===== src/rtl/cp0_pkg.sv =====
// Shared definitions for the CP0 unit: register indices, Status/Cause field
// positions, exception codes and helpers that pack fields into 32-bit views.
// Optional timer feature is selected with the CP0_TIMER_EN macro.
package cp0_pkg;

  localparam int XLEN = 32;

  // CP0 register indices
  localparam logic [4:0] CP0_IDX_COUNT   = 5'd9;
  localparam logic [4:0] CP0_IDX_COMPARE = 5'd11;
  localparam logic [4:0] CP0_IDX_STATUS  = 5'd12;
  localparam logic [4:0] CP0_IDX_CAUSE   = 5'd13;
  localparam logic [4:0] CP0_IDX_EPC     = 5'd14;

  // Status field positions
  localparam int STATUS_IE_BIT  = 0;
  localparam int STATUS_EXL_BIT = 1;
  localparam int STATUS_IM_LSB  = 8;
  localparam int STATUS_IM_MSB  = 15;

  // Cause field positions
  localparam int CAUSE_BD_BIT  = 31;
  localparam int CAUSE_IP_LSB  = 8;
  localparam int CAUSE_IP_MSB  = 15;
  localparam int CAUSE_EXC_LSB = 2;
  localparam int CAUSE_EXC_MSB = 6;

  // Interrupt-pending layout: two software lines below six hardware lines,
  // with the timer sharing the top hardware line.
  localparam int SWINT_W      = 2;
  localparam int HWINT_W      = 6;
  localparam int IP_TIMER_BIT = 7;

  // Compare resets to all ones so the timer does not fire right after reset
  localparam logic [XLEN-1:0] COMPARE_RST = 32'hFFFF_FFFF;

  // Exception codes
  typedef enum logic [4:0] {
    EXC_INT = 5'd0,
    EXC_SYS = 5'd8,
    EXC_BP  = 5'd9,
    EXC_RI  = 5'd10,
    EXC_OV  = 5'd12,
    EXC_TR  = 5'd13
  } exc_code_e;

  // Implemented Status bits
  typedef struct packed {
    logic [7:0] im;
    logic       exl;
    logic       ie;
  } status_t;

  // Status as seen by software; unimplemented bits read 0
  function automatic logic [XLEN-1:0] pack_status(input status_t s);
    logic [XLEN-1:0] w;
    w = '0;
    w[STATUS_IE_BIT]                = s.ie;
    w[STATUS_EXL_BIT]               = s.exl;
    w[STATUS_IM_MSB:STATUS_IM_LSB]  = s.im;
    return w;
  endfunction

  // Cause as seen by software; unimplemented bits read 0
  function automatic logic [XLEN-1:0] pack_cause(input logic bd,
                                                 input logic [7:0] ip,
                                                 input logic [4:0] exc);
    logic [XLEN-1:0] w;
    w = '0;
    w[CAUSE_BD_BIT]                 = bd;
    w[CAUSE_IP_MSB:CAUSE_IP_LSB]    = ip;
    w[CAUSE_EXC_MSB:CAUSE_EXC_LSB]  = exc;
    return w;
  endfunction

endpackage


===== src/rtl/cp0_timer.sv =====
// Count/Compare timer for CP0. Count free-runs, Compare is software written,
// and TI latches one cycle after a match until Compare is rewritten.
// Only instantiated when CP0_TIMER_EN is defined.
module cp0_timer
  import cp0_pkg::*;
(
  input  logic            clk,
  input  logic            rstn,
  input  logic            i_count_we,
  input  logic            i_compare_we,
  input  logic [XLEN-1:0] i_wdata,
  output logic [XLEN-1:0] o_count,
  output logic [XLEN-1:0] o_compare,
  output logic            o_ti
);

  logic [XLEN-1:0] r_count;
  logic [XLEN-1:0] r_compare;
  logic            r_ti;

  // Count increments every cycle unless software loads it
  always_ff @(posedge clk) begin
    if (!rstn) begin
      r_count <= '0;
    end else if (i_count_we) begin
      r_count <= i_wdata;
    end else begin
      r_count <= r_count + 1'b1;
    end
  end

  // Compare is only changed by software
  always_ff @(posedge clk) begin
    if (!rstn) begin
      r_compare <= COMPARE_RST;
    end else if (i_compare_we) begin
      r_compare <= i_wdata;
    end
  end

  // TI sets on a registered match; rewriting Compare clears it and wins
  always_ff @(posedge clk) begin
    if (!rstn) begin
      r_ti <= 1'b0;
    end else if (i_compare_we) begin
      r_ti <= 1'b0;
    end else if (r_count == r_compare) begin
      r_ti <= 1'b1;
    end
  end

  assign o_count   = r_count;
  assign o_compare = r_compare;
  assign o_ti      = r_ti;

endmodule


===== src/rtl/cp0_unit.sv =====
// CP0 unit: Status, Cause and EPC registers with mtc0/mfc0 access and
// exception-path updates. Exception-path writes take priority over a
// same-cycle mtc0 to the same register, with no field merging.
// Define CP0_TIMER_EN to add the Count/Compare timer on IP[7].
module cp0_unit
  import cp0_pkg::*;
(
  input  logic            clk,
  input  logic            rstn,
  input  logic            writestatus,
  input  logic            writecause,
  input  logic            writeepc,
  input  logic            exl,
  input  logic            ie,
  input  logic            db,
  input  logic            inta,
  input  logic [4:0]      exccode,
  input  logic            mtc0,
  input  logic            mfc0,
  input  logic [4:0]      rd,
  input  logic [XLEN-1:0] wdata,
  output logic [XLEN-1:0] rdata,
  input  logic [XLEN-1:0] epcin,
  input  logic [5:0]      hwint,
  output logic [XLEN-1:0] epc,
  output logic            intr,
  output logic [7:0]      imip
);

  status_t                r_status;
  logic                   r_bd;
  exc_code_e              r_exccode;
  logic [SWINT_W-1:0]     r_ip_sw;
  logic [HWINT_W-1:0]     r_hwint;
  logic [XLEN-1:0]        r_epc;

  logic                   w_mtc0_status;
  logic                   w_mtc0_cause;
  logic                   w_mtc0_epc;
  logic [7:0]             w_ip;
  logic [XLEN-1:0]        w_count;
  logic [XLEN-1:0]        w_compare;
  logic                   w_ti;
  logic [XLEN-1:0]        w_rdata;
  logic                   w_unused;

  // inta only tells us an interrupt is being taken; nothing here reacts to it
  assign w_unused = &{1'b0, inta};

  assign w_mtc0_status = mtc0 && (rd == CP0_IDX_STATUS);
  assign w_mtc0_cause  = mtc0 && (rd == CP0_IDX_CAUSE);
  assign w_mtc0_epc    = mtc0 && (rd == CP0_IDX_EPC);

`ifdef CP0_TIMER_EN
  logic w_mtc0_count;
  logic w_mtc0_compare;

  assign w_mtc0_count   = mtc0 && (rd == CP0_IDX_COUNT);
  assign w_mtc0_compare = mtc0 && (rd == CP0_IDX_COMPARE);

  cp0_timer u_timer (
    .clk          (clk),
    .rstn         (rstn),
    .i_count_we   (w_mtc0_count),
    .i_compare_we (w_mtc0_compare),
    .i_wdata      (wdata),
    .o_count      (w_count),
    .o_compare    (w_compare),
    .o_ti         (w_ti)
  );
`else
  // Without the timer, Count/Compare read as zero and IP[7] is hwint[5] only
  assign w_count   = '0;
  assign w_compare = '0;
  assign w_ti      = 1'b0;
`endif

  // Status: exception/eret update first, else software write of all fields
  always_ff @(posedge clk) begin
    if (!rstn) begin
      r_status <= '0;
    end else if (writestatus) begin
      r_status.exl <= exl;
      r_status.ie  <= ie;
    end else if (w_mtc0_status) begin
      r_status.im  <= wdata[STATUS_IM_MSB:STATUS_IM_LSB];
      r_status.exl <= wdata[STATUS_EXL_BIT];
      r_status.ie  <= wdata[STATUS_IE_BIT];
    end
  end

  // Cause: exception update first, else software may set only IP[1:0]
  always_ff @(posedge clk) begin
    if (!rstn) begin
      r_bd      <= 1'b0;
      r_exccode <= EXC_INT;
      r_ip_sw   <= '0;
    end else if (writecause) begin
      r_bd      <= db;
      r_exccode <= exc_code_e'(exccode);
    end else if (w_mtc0_cause) begin
      r_ip_sw   <= wdata[CAUSE_IP_LSB +: SWINT_W];
    end
  end

  // Hardware interrupt lines are sampled every cycle
  always_ff @(posedge clk) begin
    if (!rstn) begin
      r_hwint <= '0;
    end else begin
      r_hwint <= hwint;
    end
  end

  // EPC: exception capture first, else software write
  always_ff @(posedge clk) begin
    if (!rstn) begin
      r_epc <= '0;
    end else if (writeepc) begin
      r_epc <= epcin;
    end else if (w_mtc0_epc) begin
      r_epc <= wdata;
    end
  end

  // Assemble IP: software lines at the bottom, hardware lines above,
  // with the timer ORed onto the top line
  assign w_ip[SWINT_W-1:0] = r_ip_sw;
  for (genvar gi = 0; gi < HWINT_W; gi++) begin : g_ip_hw
    if (gi + SWINT_W == IP_TIMER_BIT) begin : g_timer_line
      assign w_ip[gi+SWINT_W] = r_hwint[gi] | w_ti;
    end else begin : g_plain_line
      assign w_ip[gi+SWINT_W] = r_hwint[gi];
    end
  end

  // mfc0 read mux shows current register values; unknown indices read 0
  always_comb begin
    w_rdata = '0;
    if (mfc0) begin
      case (rd)
        CP0_IDX_COUNT:   w_rdata = w_count;
        CP0_IDX_COMPARE: w_rdata = w_compare;
        CP0_IDX_STATUS:  w_rdata = pack_status(r_status);
        CP0_IDX_CAUSE:   w_rdata = pack_cause(r_bd, w_ip, r_exccode);
        CP0_IDX_EPC:     w_rdata = r_epc;
        default:         w_rdata = '0;
      endcase
    end
  end

  assign rdata = w_rdata;
  assign epc   = r_epc;
  assign intr  = r_status.ie & ~r_status.exl;
  assign imip  = w_ip & r_status.im;

endmodule


===== config.mk =====
export PLATFORM = asap7
export DESIGN_NAME = cp0_unit
export DESIGN_NICKNAME = d
export VERILOG_FILES = /design/src/rtl/cp0_pkg.sv /design/src/rtl/cp0_timer.sv /design/src/rtl/cp0_unit.sv
export SDC_FILE = /design/constraint.sdc
export NUM_CORES = 1
export LEC_CHECK = 0
export ABC_AREA = 0
export BUFFER_PORTS_ARGS = -buffer_cell BUFx2_ASAP7_75t_R
export CORE_MARGIN = 1
export CORE_UTILIZATION = 25
export CORNER = TC
export CTS_CLUSTER_DIAMETER = 30
export DETAILED_ROUTE_END_ITERATION = 7
export PLACE_DENSITY = 0.47
export RECOVER_POWER = 50
export SLEW_MARGIN = 20
export SYNTH_ARGS = -nofsm -noshare
export SYNTH_HDL_FRONTEND = slang
export SYNTH_SLANG_ARGS = --single-unit

===== constraint.sdc =====
# times in ps, capacitances in fF
create_clock -name clk -period 291 [get_ports clk]
set_clock_uncertainty 10 [all_clocks]
set_input_delay 58.2 -clock clk [delete_from_list [all_inputs] [get_ports clk]]
set_output_delay 58.2 -clock clk [all_outputs]
set_load 10 [all_outputs]

### Yosys cells after proc, flatten, opt, wreduce, memory -nomap -nowiden

Cells that the tools add are included.

| word-level totals | value |
|---|---|
| register bits after elaboration | 56 |
| input bits | 91 |
| output and inout bits | 73 |
| logic and storage cells | 29 |

| operators by class | value |
|---|---|
| equal/unequal tests | 3 |
| muxes and demuxes | 6 |
| bitwise operators | 5 |
| reductions and logical operators | 7 |

Operators by type and width:

| kind | count |
|---|---|
| $mux 32 | 3 |
| $pmux 32 s3 | 1 |
| $eq 5x4->1 const B | 3 |
| $and 8x8->8 | 1 |
| $mux 2 | 2 |
| $reduce_and 2->1 | 2 |
| $reduce_bool 2->1 | 2 |
| $logic_and 1x1->1 | 3 |
| $not 1->1 | 3 |
| $and 1x1->1 | 1 |

### Logic depth before layout (Yosys ltp)

Gate-level depths: netlist of run 1.

| depth | value |
|---|---|
| word-level depth | 4 |
| depth in mapped cells | 6 |
| gate-level depth less buffers | 4 |

### Worst setup path after synthesis of run 1

Ideal clock, no wire load.

| timing path | value |
|---|---|
| kind | input port to output port |
| start | in mfc0 |
| end | out rdata[18] |
| arrival | 244.8 ps |
| required time | 222.8 ps |
| slack | -22.0 ps |
| stages on the path | 5 |
| path buffers | 2 |
| cell sequence | INVx1 OR5x2 BUFx3 BUFx4f NOR2x1 |

| on the way | value |
|---|---|
| longest elaborated chain between the ends | 1 |

Ends and longest elaborated chain:

| what | RTL line | text |
|---|---|---|
| start: declaration | cp0_unit.sv:19 | `input logic mfc0,` |
| $mux 32 | cp0_unit.sv:140 | `if (mfc0) begin` |
| end: declaration | cp0_unit.sv:22 | `output logic [XLEN-1:0] rdata,` |

No other way between the ends.

### Worst setup path after layout of run 1

| timing path | value |
|---|---|
| start | in rd[2] |
| end | out rdata[11] |

| on the way | value |
|---|---|
| longest elaborated chain between the ends | 3 |
| elaborated cells between the ends (all ways) | 5 |
| those cells by class | eq/ne: 3; mux: 2 |

Ends and longest elaborated chain:

| what | RTL line | text |
|---|---|---|
| start: declaration | cp0_unit.sv:20 | `input logic [4:0] rd,` |
| $eq 5x4->1 | cp0_unit.sv:141 | `case (rd)` |
| $pmux 32 s3 (*) | cp0_unit.sv:141 |  |
| $mux 32 (*) | cp0_unit.sv:140 |  |

Mark *: on every way between the ends. The rest lies on a longest branch, timed or not.

==> summary.md, run 1 <==
| Metric | Value |
|---|---|
| Nets@finish | `633` |
| Sequential share of the synthesized area | `36.35%` |
| Critical Path AT | `233 ps` |
| Detailed-route wire length | `1483 um` |
| HPWL Detailed | `1086 um` |
| Slowest-stage cell, CP | `OR4x2` |
| Worst vdd ir | `2.643 mV` |
| GP Congestion | `0.5322` |
| Count of pins over their slew limit | `0` |
| CP cell instances | `BUFx12f, NAND2x2, BUFx6f, OR4x2, OA22x2, OAI21x1, BUFx6f` |
| DR pass1 iterations | `4` |
| Tot GR Track Use | `7.457%` |
| Syn Nets | `456` |
| Vias | `4216` |
| Max cap viols | `0` |
| Largest net degree at the start of global routing | `73` |
| Yosys Warn Count | `1` |
| Final core utilization | `37.57%` |
| Critical Path RT | `223 ps` |
| Mean Syn Cell Area | `0.1231 sq um` |
| DR WL/cell | `2.314 um` |
| Starting density of the core | `25.46%` |
| First-pass GRT wire length | `2237 um` |
| Seq. cell area | `16.33 sq um` |
| Multi-input gate area | `25.08 sq um` |
| Crit end category | `output pin` |
| Clock-pin slew on the worst setup and hold paths | `35 ps` |
| Layout fillers | `889` |
| Distinct cell type count after synthesis | `29` |
| Max Buffers Root-to-Sink | `2` |
| Post-route cell area | `66.30 sq um` |
| Status | `finished, violations left` |
| Root Driver | `BUFx4` |
| Critical path peak fanout | `7` |
| Die Wd | `15.40 um` |
| Worst R2R Path Depth | `3` |
| Clock Sink Count | `56` |
| Seq cells post-synth | `56` |
| Fin worst setup slack | `-10.19 ps` |
| Leak pwr | `0.06863 uW` |
| Fin crit share | `103.5%` |
| Placed Area | `59.81 sq um` |
| Slew HR | `23.88%` |
| Min-delay worst type | `in -> reg` |
| Drt first-iter violations | `128` |
| Least-Margin Pin Slew | `243.6 ps` |
| Synthesized instance count | `365` |
| Detail Route Antenna Nets | `0` |
| Io pins | `164` |
| FMAX | `3320 MHz` |
| Vias per inst | `6.577` |
| Minimum clock period | `301.2 ps` |
| PD cells | `8396 nW/um^2` |
| CP most frequent cell | `BUFx6f` |
| Diodes inserted | `0` |
| Crit path launch type | `primary input` |
| TritonCTS buffer count | `5` |
| Core ar. | `176.5 sq um` |
| Post-place setup slack | `-43.84 ps` |
| Setup TNS Final | `-233.3 ps` |
| Die ar. | `237.3 sq um` |
| CTS H-tree depth | `2` |
| Worst hold path cell count | `2` |
| CTS tree | `done` |
| Port Buf Inserts | `162` |
| CP max stage delay | `58 ps` |
| Worst skew pair latency | `61 ps` |
| Final Hold Vio Count | `0` |
| Post-Syn Area | `44.92 sq um` |
| RSZ-0062 raised after global routing | `true` |
| Row count | `49` |
| Area Growth Syn to Fin | `47.58%` |
| Final setup viols | `32` |
| Failing checks | `negative setup slack` |
| DR DRC count | `0` |
| Crit path kind | `in -> out` |
| Vias in the first global route | `4065` |
| GR Overflow Total | `0` |
| Total power | `556.6 uW` |
| Die Ht | `15.40 um` |
| Share of layout cells above drive strength 1 | `56.91%` |
cell type report:
type                       instances  share of cell area (%)
multi-input combinational        237                   37.83
timing repair buffer             200                   28.46
sequential                        56                   24.63
tap                               98                   4.311
inverter                          42                   2.925
clock buffer                       7                   1.737
clock inverter                     1                  0.1100
metal layers:
metal | GRT usage, % | up-vias | wire length [um]
M4 | 3.065 | 81 | 145
M2 | 18.17 | 2209 | 647
M3 | 12.91 | 293 | 617
M1 | - | 1633 | -
M7 | 0 | - | 0
M5 | 2.558 | 0 | 73
M6 | 0 | 0 | 0
cell usage in the layout, fill, tap and decap left out, types with 7 or more instances in the layout:
cell type | Yosys | layout
NOR2x2 | 0 | 13
OA21x2 | 24 | 24
OR3x1 | 50 | 50
DFFHQNx1 | 56 | 56
BUFx6f | 1 | 35
AND2x2 | 18 | 18
BUFx3 | 5 | 23
BUFx12f | 1 | 7
AND4x1 | 9 | 9
NAND2x1 | 16 | 16
AND3x1 | 29 | 29
BUFx2 | 23 | 133
OA211x2 | 18 | 18
INVx1 | 42 | 40
NOR2x1 | 27 | 14
OAI22x1 | 8 | 8
stage by stage:
stage,hold WS [ps],instances
after floorplan,54.25,365
after global placement,71.13,616
after detailed placement,71.07,616
after global routing,7.208,641
after CTS,10.47,638
final,11.49,641
state kept, by name, summed over array words and instances, names as in the netlist:
name	flops
r_ip_sw	2
r_bd	1
r_exccode	5
epc	32
r_status	10
r_hwint	6
power by group:
| part | switching, uW | internal (uW) |
|---|---|---|
| Combinational | 80.4 | 64.7 |
| Clock | 79.7 | 81.4 |
| Sequential | 11.9 | 239 |
| Total | 172 | 385 |
worst max-delay path: cells and delay by family:
family	cells	cell delay (ps)
buffers and inverters	3	58
AO/OA/AOI/OAI	2	45
AND/OR/NAND/NOR	2	68
kinds of logic (layout without fill, tap and decap cells):
| group | Yosys count | count (layout) | share of synthesized area, % |
|---|---|---|---|
| flip-flops | 56 | 56 | 36.35 |
| AO/OA/AOI/OAI | 73 | 73 | 20.25 |
| buffers and inverters | 73 | 250 | 9.964 |
| AND/OR/NAND/NOR | 163 | 164 | 33.43 |
final timing paths:
kind / slack (ps) / startpoint / to
setup / recovery: -10 / rd[2] / rdata[11]
hold reg to reg: 77 / r_status[9] / r_status[9]
hold / removal: 11 / exccode[0] / r_exccode[0]
setup reg to reg: 134 / epc[12] / epc[12]
repair_timing:
item | 4_1_cts | 5_1_grt
gates resized for setup | 114 | 16
endpoints found under the hold margin | 6 | 0
pin swaps | 11 | 7
hold buffers | 6 | 0
setup endpoints to repair | 32 | 32
setup buffers | 6 | 3
cloned | 2 | 0
synth_stat cells (all sizes together):
master	count	area [sq um]
DFFHQN	56	16.33
OR3	50	4.374
INV	42	1.837
AND3	32	2.843
BUF	31	2.639
NOR2	27	2.362
OA21	24	2.449
AND2	18	1.575
OA211	18	2.100
NAND2	17	1.545
AO221	10	1.545
AND4	9	0.9185
OAI22	8	1.166
OA22	5	0.7290
OAI21	5	0.5832
OR5	4	0.4957
OA222	3	0.5249
OR4	3	0.3499
OR2	2	0.2624
AND5	1	0.2916
No activity file was read; power rests on OpenSTA's default activity.
==> run 2, diff against run 1 <==
Settings changed: RECOVER_POWER 50 to not set.
==> run 2 against run 1 <==
  * The flow still finishes with violations (negative setup slack)
  * Critical path type unchanged
  * Critical path depth stayed put
  * Register-to-register slack better by 2 ps
  * Via count increased by 0.74%
  * Sequential cell count is the same
  * Global-route usage stayed put
  * Critical endpoint unchanged
  * Largest power group unchanged
  * Power about the same
  * Non-clock buffer count is the same
==> summary.md, run 2 (synthesized netlist as in run 1, its figures left out) <==
| Metric | Value |
|---|---|
| Status | `finished, violations left` |
| Failing checks | `negative setup slack` |
| Critical Path AT | `233 ps (about the same)` |
| FMAX | `3324 MHz (+0.11%)` |
| Drt first-iter violations | `129 (+0.78%)` |
| Tot GR Track Use | `7.457% (unchanged)` |
| RSZ-0062 raised after global routing | `true` |
| Diodes inserted | `0 (unchanged)` |
| Worst vdd ir | `2.642 mV (about the same)` |
| Max reg flops | `32 (unchanged)` |
| Combinational power share | `26.0% (about the same)` |
| DR DRC count | `0 (unchanged)` |
| Hold slack | `12.31 ps (+0.8202 ps)` |
| Starting density of the core | `25.46% (unchanged)` |
| Largest net degree at the start of global routing | `73 (unchanged)` |
| Crit path launch type | `primary input` |
| Fin worst setup slack | `-9.852 ps (+0.3392 ps)` |
| Final setup viols | `32 (unchanged)` |
| Root Driver | `BUFx4` |
| Vias per inst | `6.626 (+0.74%)` |
| DR WL/cell | `2.318 um (+0.20%)` |
| P_int | `384.3 uW (about the same)` |
| Most frequent cells in the layout | `130 x BUFx2, 56 x DFFHQNx1, 50 x OR3x1` |
| CP cell instances | `BUFx12f, NAND2x2, BUFx6f, OR4x2, OA22x2, OAI21x1, BUFx6f` |
| First-pass GRT wire length | `2237 um (unchanged)` |
| Min-delay worst type | `in -> reg` |
| Io pins | `164 (unchanged)` |
| Most common cell after layout, fill and taps aside | `BUFx2` |
| Reg power frac | `45.0% (about the same)` |
| Post-place setup slack | `-43.84 ps (unchanged)` |
| Minimum clock period | `300.9 ps (-0.3392 ps)` |
| Share of layout cells above drive strength 1 | `56.91% (unchanged)` |
| Clock power frac | `29.0% (about the same)` |
| Switching share of power | `30.93% (+0.049 points)` |
| Post-Place Cells | `616 (unchanged)` |
| Detail Route Antenna Nets | `0 (unchanged)` |
| Max cap viols | `0 (unchanged)` |
| PD cells | `8375 nW/um^2 (-0.25%)` |
| Final Non-Filler Cells | `641 (unchanged)` |
| Row count | `49 (unchanged)` |
| Area Growth Syn to Fin | `47.94%` |
| Slowest-stage cell, CP | `OR4x2` |
| Worst skew pair latency | `62 ps (about the same)` |
| Die ar. | `237.3 sq um (unchanged)` |
| Vias in the first global route | `4065 (unchanged)` |
| GP Congestion | `0.5322 (unchanged)` |
| Detailed-route wire length | `1486 um (+0.20%)` |
| Max Buffers Root-to-Sink | `2 (unchanged)` |
| Final Hold Vio Count | `0 (unchanged)` |
| Nets@finish | `633 (unchanged)` |
| DR pass1 iterations | `4 (unchanged)` |
| GR Overflow Total | `0 (unchanged)` |
| CP max stage delay | `58 ps (about the same)` |
| Slew HR | `68.39% (+45 points)` |
| Total power | `556.6 uW (about the same)` |
| HPWL Detailed | `1086 um (unchanged)` |
| Crit path kind | `in -> out` |
| Count of pins over their slew limit | `0 (unchanged)` |
| Switching power | `172.2 uW (+0.15%)` |
| CTS H-tree depth | `2 (unchanged)` |
| Clock-pin slew on the worst setup and hold paths | `34 ps (about the same)` |
| Leak pwr | `0.06908 uW (+0.66%)` |
| Least-Margin Pin Slew | `101.2 ps (-142.4 ps)` |
| Fin crit share | `103.4% (-0.12 points)` |
| Die Ht | `15.40 um (unchanged)` |
| Die Wd | `15.40 um (unchanged)` |
| CP most frequent cell | `BUFx6f` |
| CTS tree | `done` |
| Critical Path RT | `223 ps (about the same)` |
| Clock Sink Count | `56 (unchanged)` |
| Crit end category | `output pin` |
| Vias | `4247 (+0.74%)` |
| TritonCTS buffer count | `5 (unchanged)` |
| Core ar. | `176.5 sq um (unchanged)` |
| Port Buf Inserts | `162 (unchanged)` |
| Critical path peak fanout | `7 (unchanged)` |
## run 2: repair_timing
item                                   4_1_cts  5_1_grt
cloned                                       2        0
endpoints found under the hold margin        6        0
gates resized for setup                    114       16
pin swaps                                   11        7
setup buffers                                6        3
setup endpoints to repair                   32       32
hold buffers                                 6        0
## run 2: final timing paths
path | depth (start not counted) | slack [ps] | endpoint | startpoint
min reg2reg | 2 | 77 | r_status[9] | r_status[9]
max reg2reg | 3 | 136 | epc[12] | epc[12]
min | 2 | 12 | r_exccode[0] | exccode[0]
max | 7 | -10 | rdata[11] | rd[2]
## run 2: layer usage
layer  up-vias  wire (um)  global-route usage, %  share of wire [%]
M2        2234        651                  18.17                 44
M6           0          0                      0                  0
M5           0         73                  2.558                4.9
M7           -          0                      0                  0
M1        1633          -                      -                  -
M4          83        145                  3.065                9.8
M3         297        616                  12.91                 41
## run 2: critical path, delay by kind of cell
kind | cells | cell delay, ps
simple gates | 2 | 68
compound gates | 2 | 45
buf+inv | 3 | 58
## run 2: final cells by class
class,instances,area [sq um]
sequential,56,16.33
multi-input combinational,237,25.08
clock buffer,7,1.152
timing repair buffer,200,19.03
inverter,42,1.939
fill,887,110.0
clock inverter,1,0.07290
tap,98,2.858
## run 2: metrics by stage
stage	TNS, ps	cell area (sq um)	util (%)
floorplan	0	45.75	-
global placement	-1161	59.81	33.89
detailed placement	-1188	59.81	33.89
CTS	-391.1	65.38	37.05
global route	-413.5	66.46	37.66
finish	-227.2	66.46	37.66
## run 2: power groups by stage
stage,sequential (uW),combinational (uW),clock (uW)
3_5_place_dp,260,135,0
3_3_place_gp,260,134,0
5_1_grt,251,150,170
2_1_floorplan,258,93.0,0
4_1_cts,250,143,164
6_report,251,145,161
==> run 3, diff against run 2 <==
Settings changed: CORE_ASPECT_RATIO set to 1.25, CTS_CLUSTER_DIAMETER 30 to 40.
==> run 3 against run 2 <==
  * The flow still finishes with violations (negative setup slack)
  * Global-route usage shrank 0.21 points
  * Final cell count grew 1.7%
  * Design area is 1.0% higher
  * Critical endpoint is now rdata[1]
  * First-iteration DRC count is 47% lower
  * Wire length decreased by 4.2%
  * Critical path depth did not move
  * Non-clock buffer count unchanged
==> summary.md, run 3 (synthesized netlist as in run 1, its figures left out) <==
| Metric | Value |
|---|---|
| Max cap viols | `0 (unchanged)` |
| Die ar. | `237.6 sq um (+0.14%)` |
| DR WL/cell | `2.184 um (-5.8%)` |
| HPWL Detailed | `1103 um (+1.6%)` |
| Core ar. | `177.2 sq um (+0.43%)` |
| CTS H-tree depth | `2 (unchanged)` |
| Diodes inserted | `0 (unchanged)` |
| GR Overflow Total | `0 (unchanged)` |
| Vias per inst | `6.333 (-4.4%)` |
| RSZ-0062 raised after global routing | `true` |
| First-pass GRT wire length | `2138 um (-4.4%)` |
| Worst skew pair latency | `60 ps (about the same)` |
| Crit path kind | `in -> out` |
| Drt first-iter violations | `68 (-47%)` |
| Min-delay worst type | `in -> reg` |
| Most common cell after layout, fill and taps aside | `BUFx2` |
| Slew HR | `70.50% (+2.1 points)` |
| Bufs and invs on worst path | `5 (+2)` |
| Area Growth Syn to Fin | `49.46%` |
| Worst vdd ir | `2.695 mV (+2.0%)` |
| PD cells | `7989 nW/um^2 (-4.6%)` |
| Leak pwr | `0.07054 uW (+2.1%)` |
| Clock-pin slew on the worst setup and hold paths | `30 ps (-4 ps)` |
| FMAX | `3326 MHz (about the same)` |
| Layout fillers | `897 (+1.1%)` |
| Starting density of the core | `25.35% (-0.11 points)` |
| Die Wd | `13.99 um (-9.2%)` |
| Max Buffers Root-to-Sink | `2 (unchanged)` |
| Fin crit share | `103.3% (about the same)` |
| GP Congestion | `0.5578 (+4.8%)` |
| CP cell instances | `BUFx12f, INVx5, OR5x2, BUFx6f, BUFx12f, OAI22x1, BUFx6f` |
| Hold slack | `14.50 ps (+2.192 ps)` |
| Slowest-stage cell, CP | `OR5x2` |
| Io pins | `164 (unchanged)` |
| Count of pins over their slew limit | `0 (unchanged)` |
| Top cell family by delay on the critical path | `buffers and inverters` |
| Vias | `4129 (-2.8%)` |
| Max reg flops | `32 (unchanged)` |
| Total power | `536.4 uW (-3.6%)` |
| Largest net degree at the start of global routing | `33 (-55%)` |
| Worst R2R Path Depth | `3 (unchanged)` |
| Reg2Reg Capture Point | `r_status[1]` |
| Final setup viols | `28 (-13%)` |
| Tot GR Track Use | `7.249% (-0.21 points)` |
| Final Hold Vio Count | `0 (unchanged)` |
| Clock Sink Count | `56 (unchanged)` |
| Status | `finished, violations left` |
| Share of layout cells above drive strength 1 | `57.38% (+0.47 points)` |
| Port Buf Inserts | `162 (unchanged)` |
| Most frequent cells in the layout | `130 x BUFx2, 56 x DFFHQNx1, 50 x OR3x1` |
| Detailed-route wire length | `1424 um (-4.2%)` |
| RR Startpoint | `r_status[1]` |
| Detail Route Antenna Nets | `0 (unchanged)` |
| Vias in the first global route | `4193 (+3.1%)` |
| Fin worst setup slack | `-9.686 ps (+0.1652 ps)` |
| Critical Path RT | `223 ps (about the same)` |
| Die Ht | `16.99 um (+10%)` |
| DR DRC count | `0 (unchanged)` |
| Root Driver | `BUFx4` |
| Nets@finish | `632 (-0.16%)` |
| Least-Margin Pin Slew | `94.40 ps (-6.752 ps)` |
| Crit path launch type | `primary input` |
| Crit end category | `output pin` |
| CP max stage delay | `60 ps (+3 ps)` |
| Failing checks | `negative setup slack` |
| DR pass1 iterations | `4 (unchanged)` |
| CTS tree | `done` |
| Stages on worst setup path | `7 (unchanged)` |
| Critical path peak fanout | `6 (-1)` |
| Critical Path AT | `232 ps (about the same)` |
| Setup TNS Final | `-124.4 ps (+102.8 ps)` |
| Row count | `55 (+12%)` |
| Worst R2R Setup Slack | `137 ps (about the same)` |
| TritonCTS buffer count | `5 (unchanged)` |
| CP startpoint | `mfc0` |
| Minimum clock period | `300.7 ps (-0.1652 ps)` |
| Critical Path End | `rdata[1]` |
[run 3: changes by cell type in the layout (fill, tap and decap cells not counted)]
cell	previous run	this run
BUFx3	24	20
BUFx6f	37	41
BUFx12f	7	9
NOR2x1	14	12
NOR2x2	13	15
BUFx10	1	2
BUFx24	1	0
BUFx4	6	5
INVx4	1	0
OR5x1	3	2
[run 3: worst min path at each step]
stage	startpoint	endpoint	slack, ps	cells after the start
after detailed placement	hwint[3]	r_hwint[3]	71	2
final	exl	r_status[1]	14	2
after global routing	exl	r_status[1]	10	2
after global placement	hwint[5]	r_hwint[5]	71	2
after CTS	exl	r_status[1]	12	2
after floorplan	hwint[0]	r_hwint[0]	54	1
[run 3: stage by stage]
stage	setup slack (ps)	area [sq um]	instances	utilization [%]
after global placement	-39.01	60.48	631	34.13
after global routing	-14.21	67.14	652	37.89
after floorplan	1.256	45.75	365	-
after detailed placement	-40.99	60.48	631	34.13
after CTS	-10.44	66.70	652	37.64
final	-9.686	67.14	652	37.89
[run 3: cell type report]
cell class              count  area, sq um  share of cell area (%)
well taps                 110        3.208                   4.777
inverters                  42        1.925                   2.866
repair buffers            200        19.57                   29.14
multi-input cells         236        25.08                   37.35
clock buffers               8        1.035                   1.542
flip-flops and latches     56        16.33                   24.32
[run 3: repair_timing]
item	CTS	global route
setup endpoints to repair	32	32
endpoints found under the hold margin	6	0
setup buffers	5	0
hold buffers	6	0
resized for setup	134	7
gates cloned	2	0
pin swaps	8	5
[run 3: metal layers]
metal | GRT usage, % | part of all wire, % | wire length [um]
M7 | 0 | 0 | 0
M6 | 0 | 0 | 0
M5 | 3.384 | 7.2 | 102
M4 | 2.805 | 8.3 | 118
M3 | 14.65 | 47 | 669
M2 | 14.62 | 37 | 533
[run 3: where the power goes]
part           total [uW]  switching [uW]  leakage, uW  internal (uW)
registers             251            11.8       0.0126            239
logic                 144            79.6       0.0566           64.6
clock network         142            75.2      0.00135           66.4
total                 536             167       0.0705            370
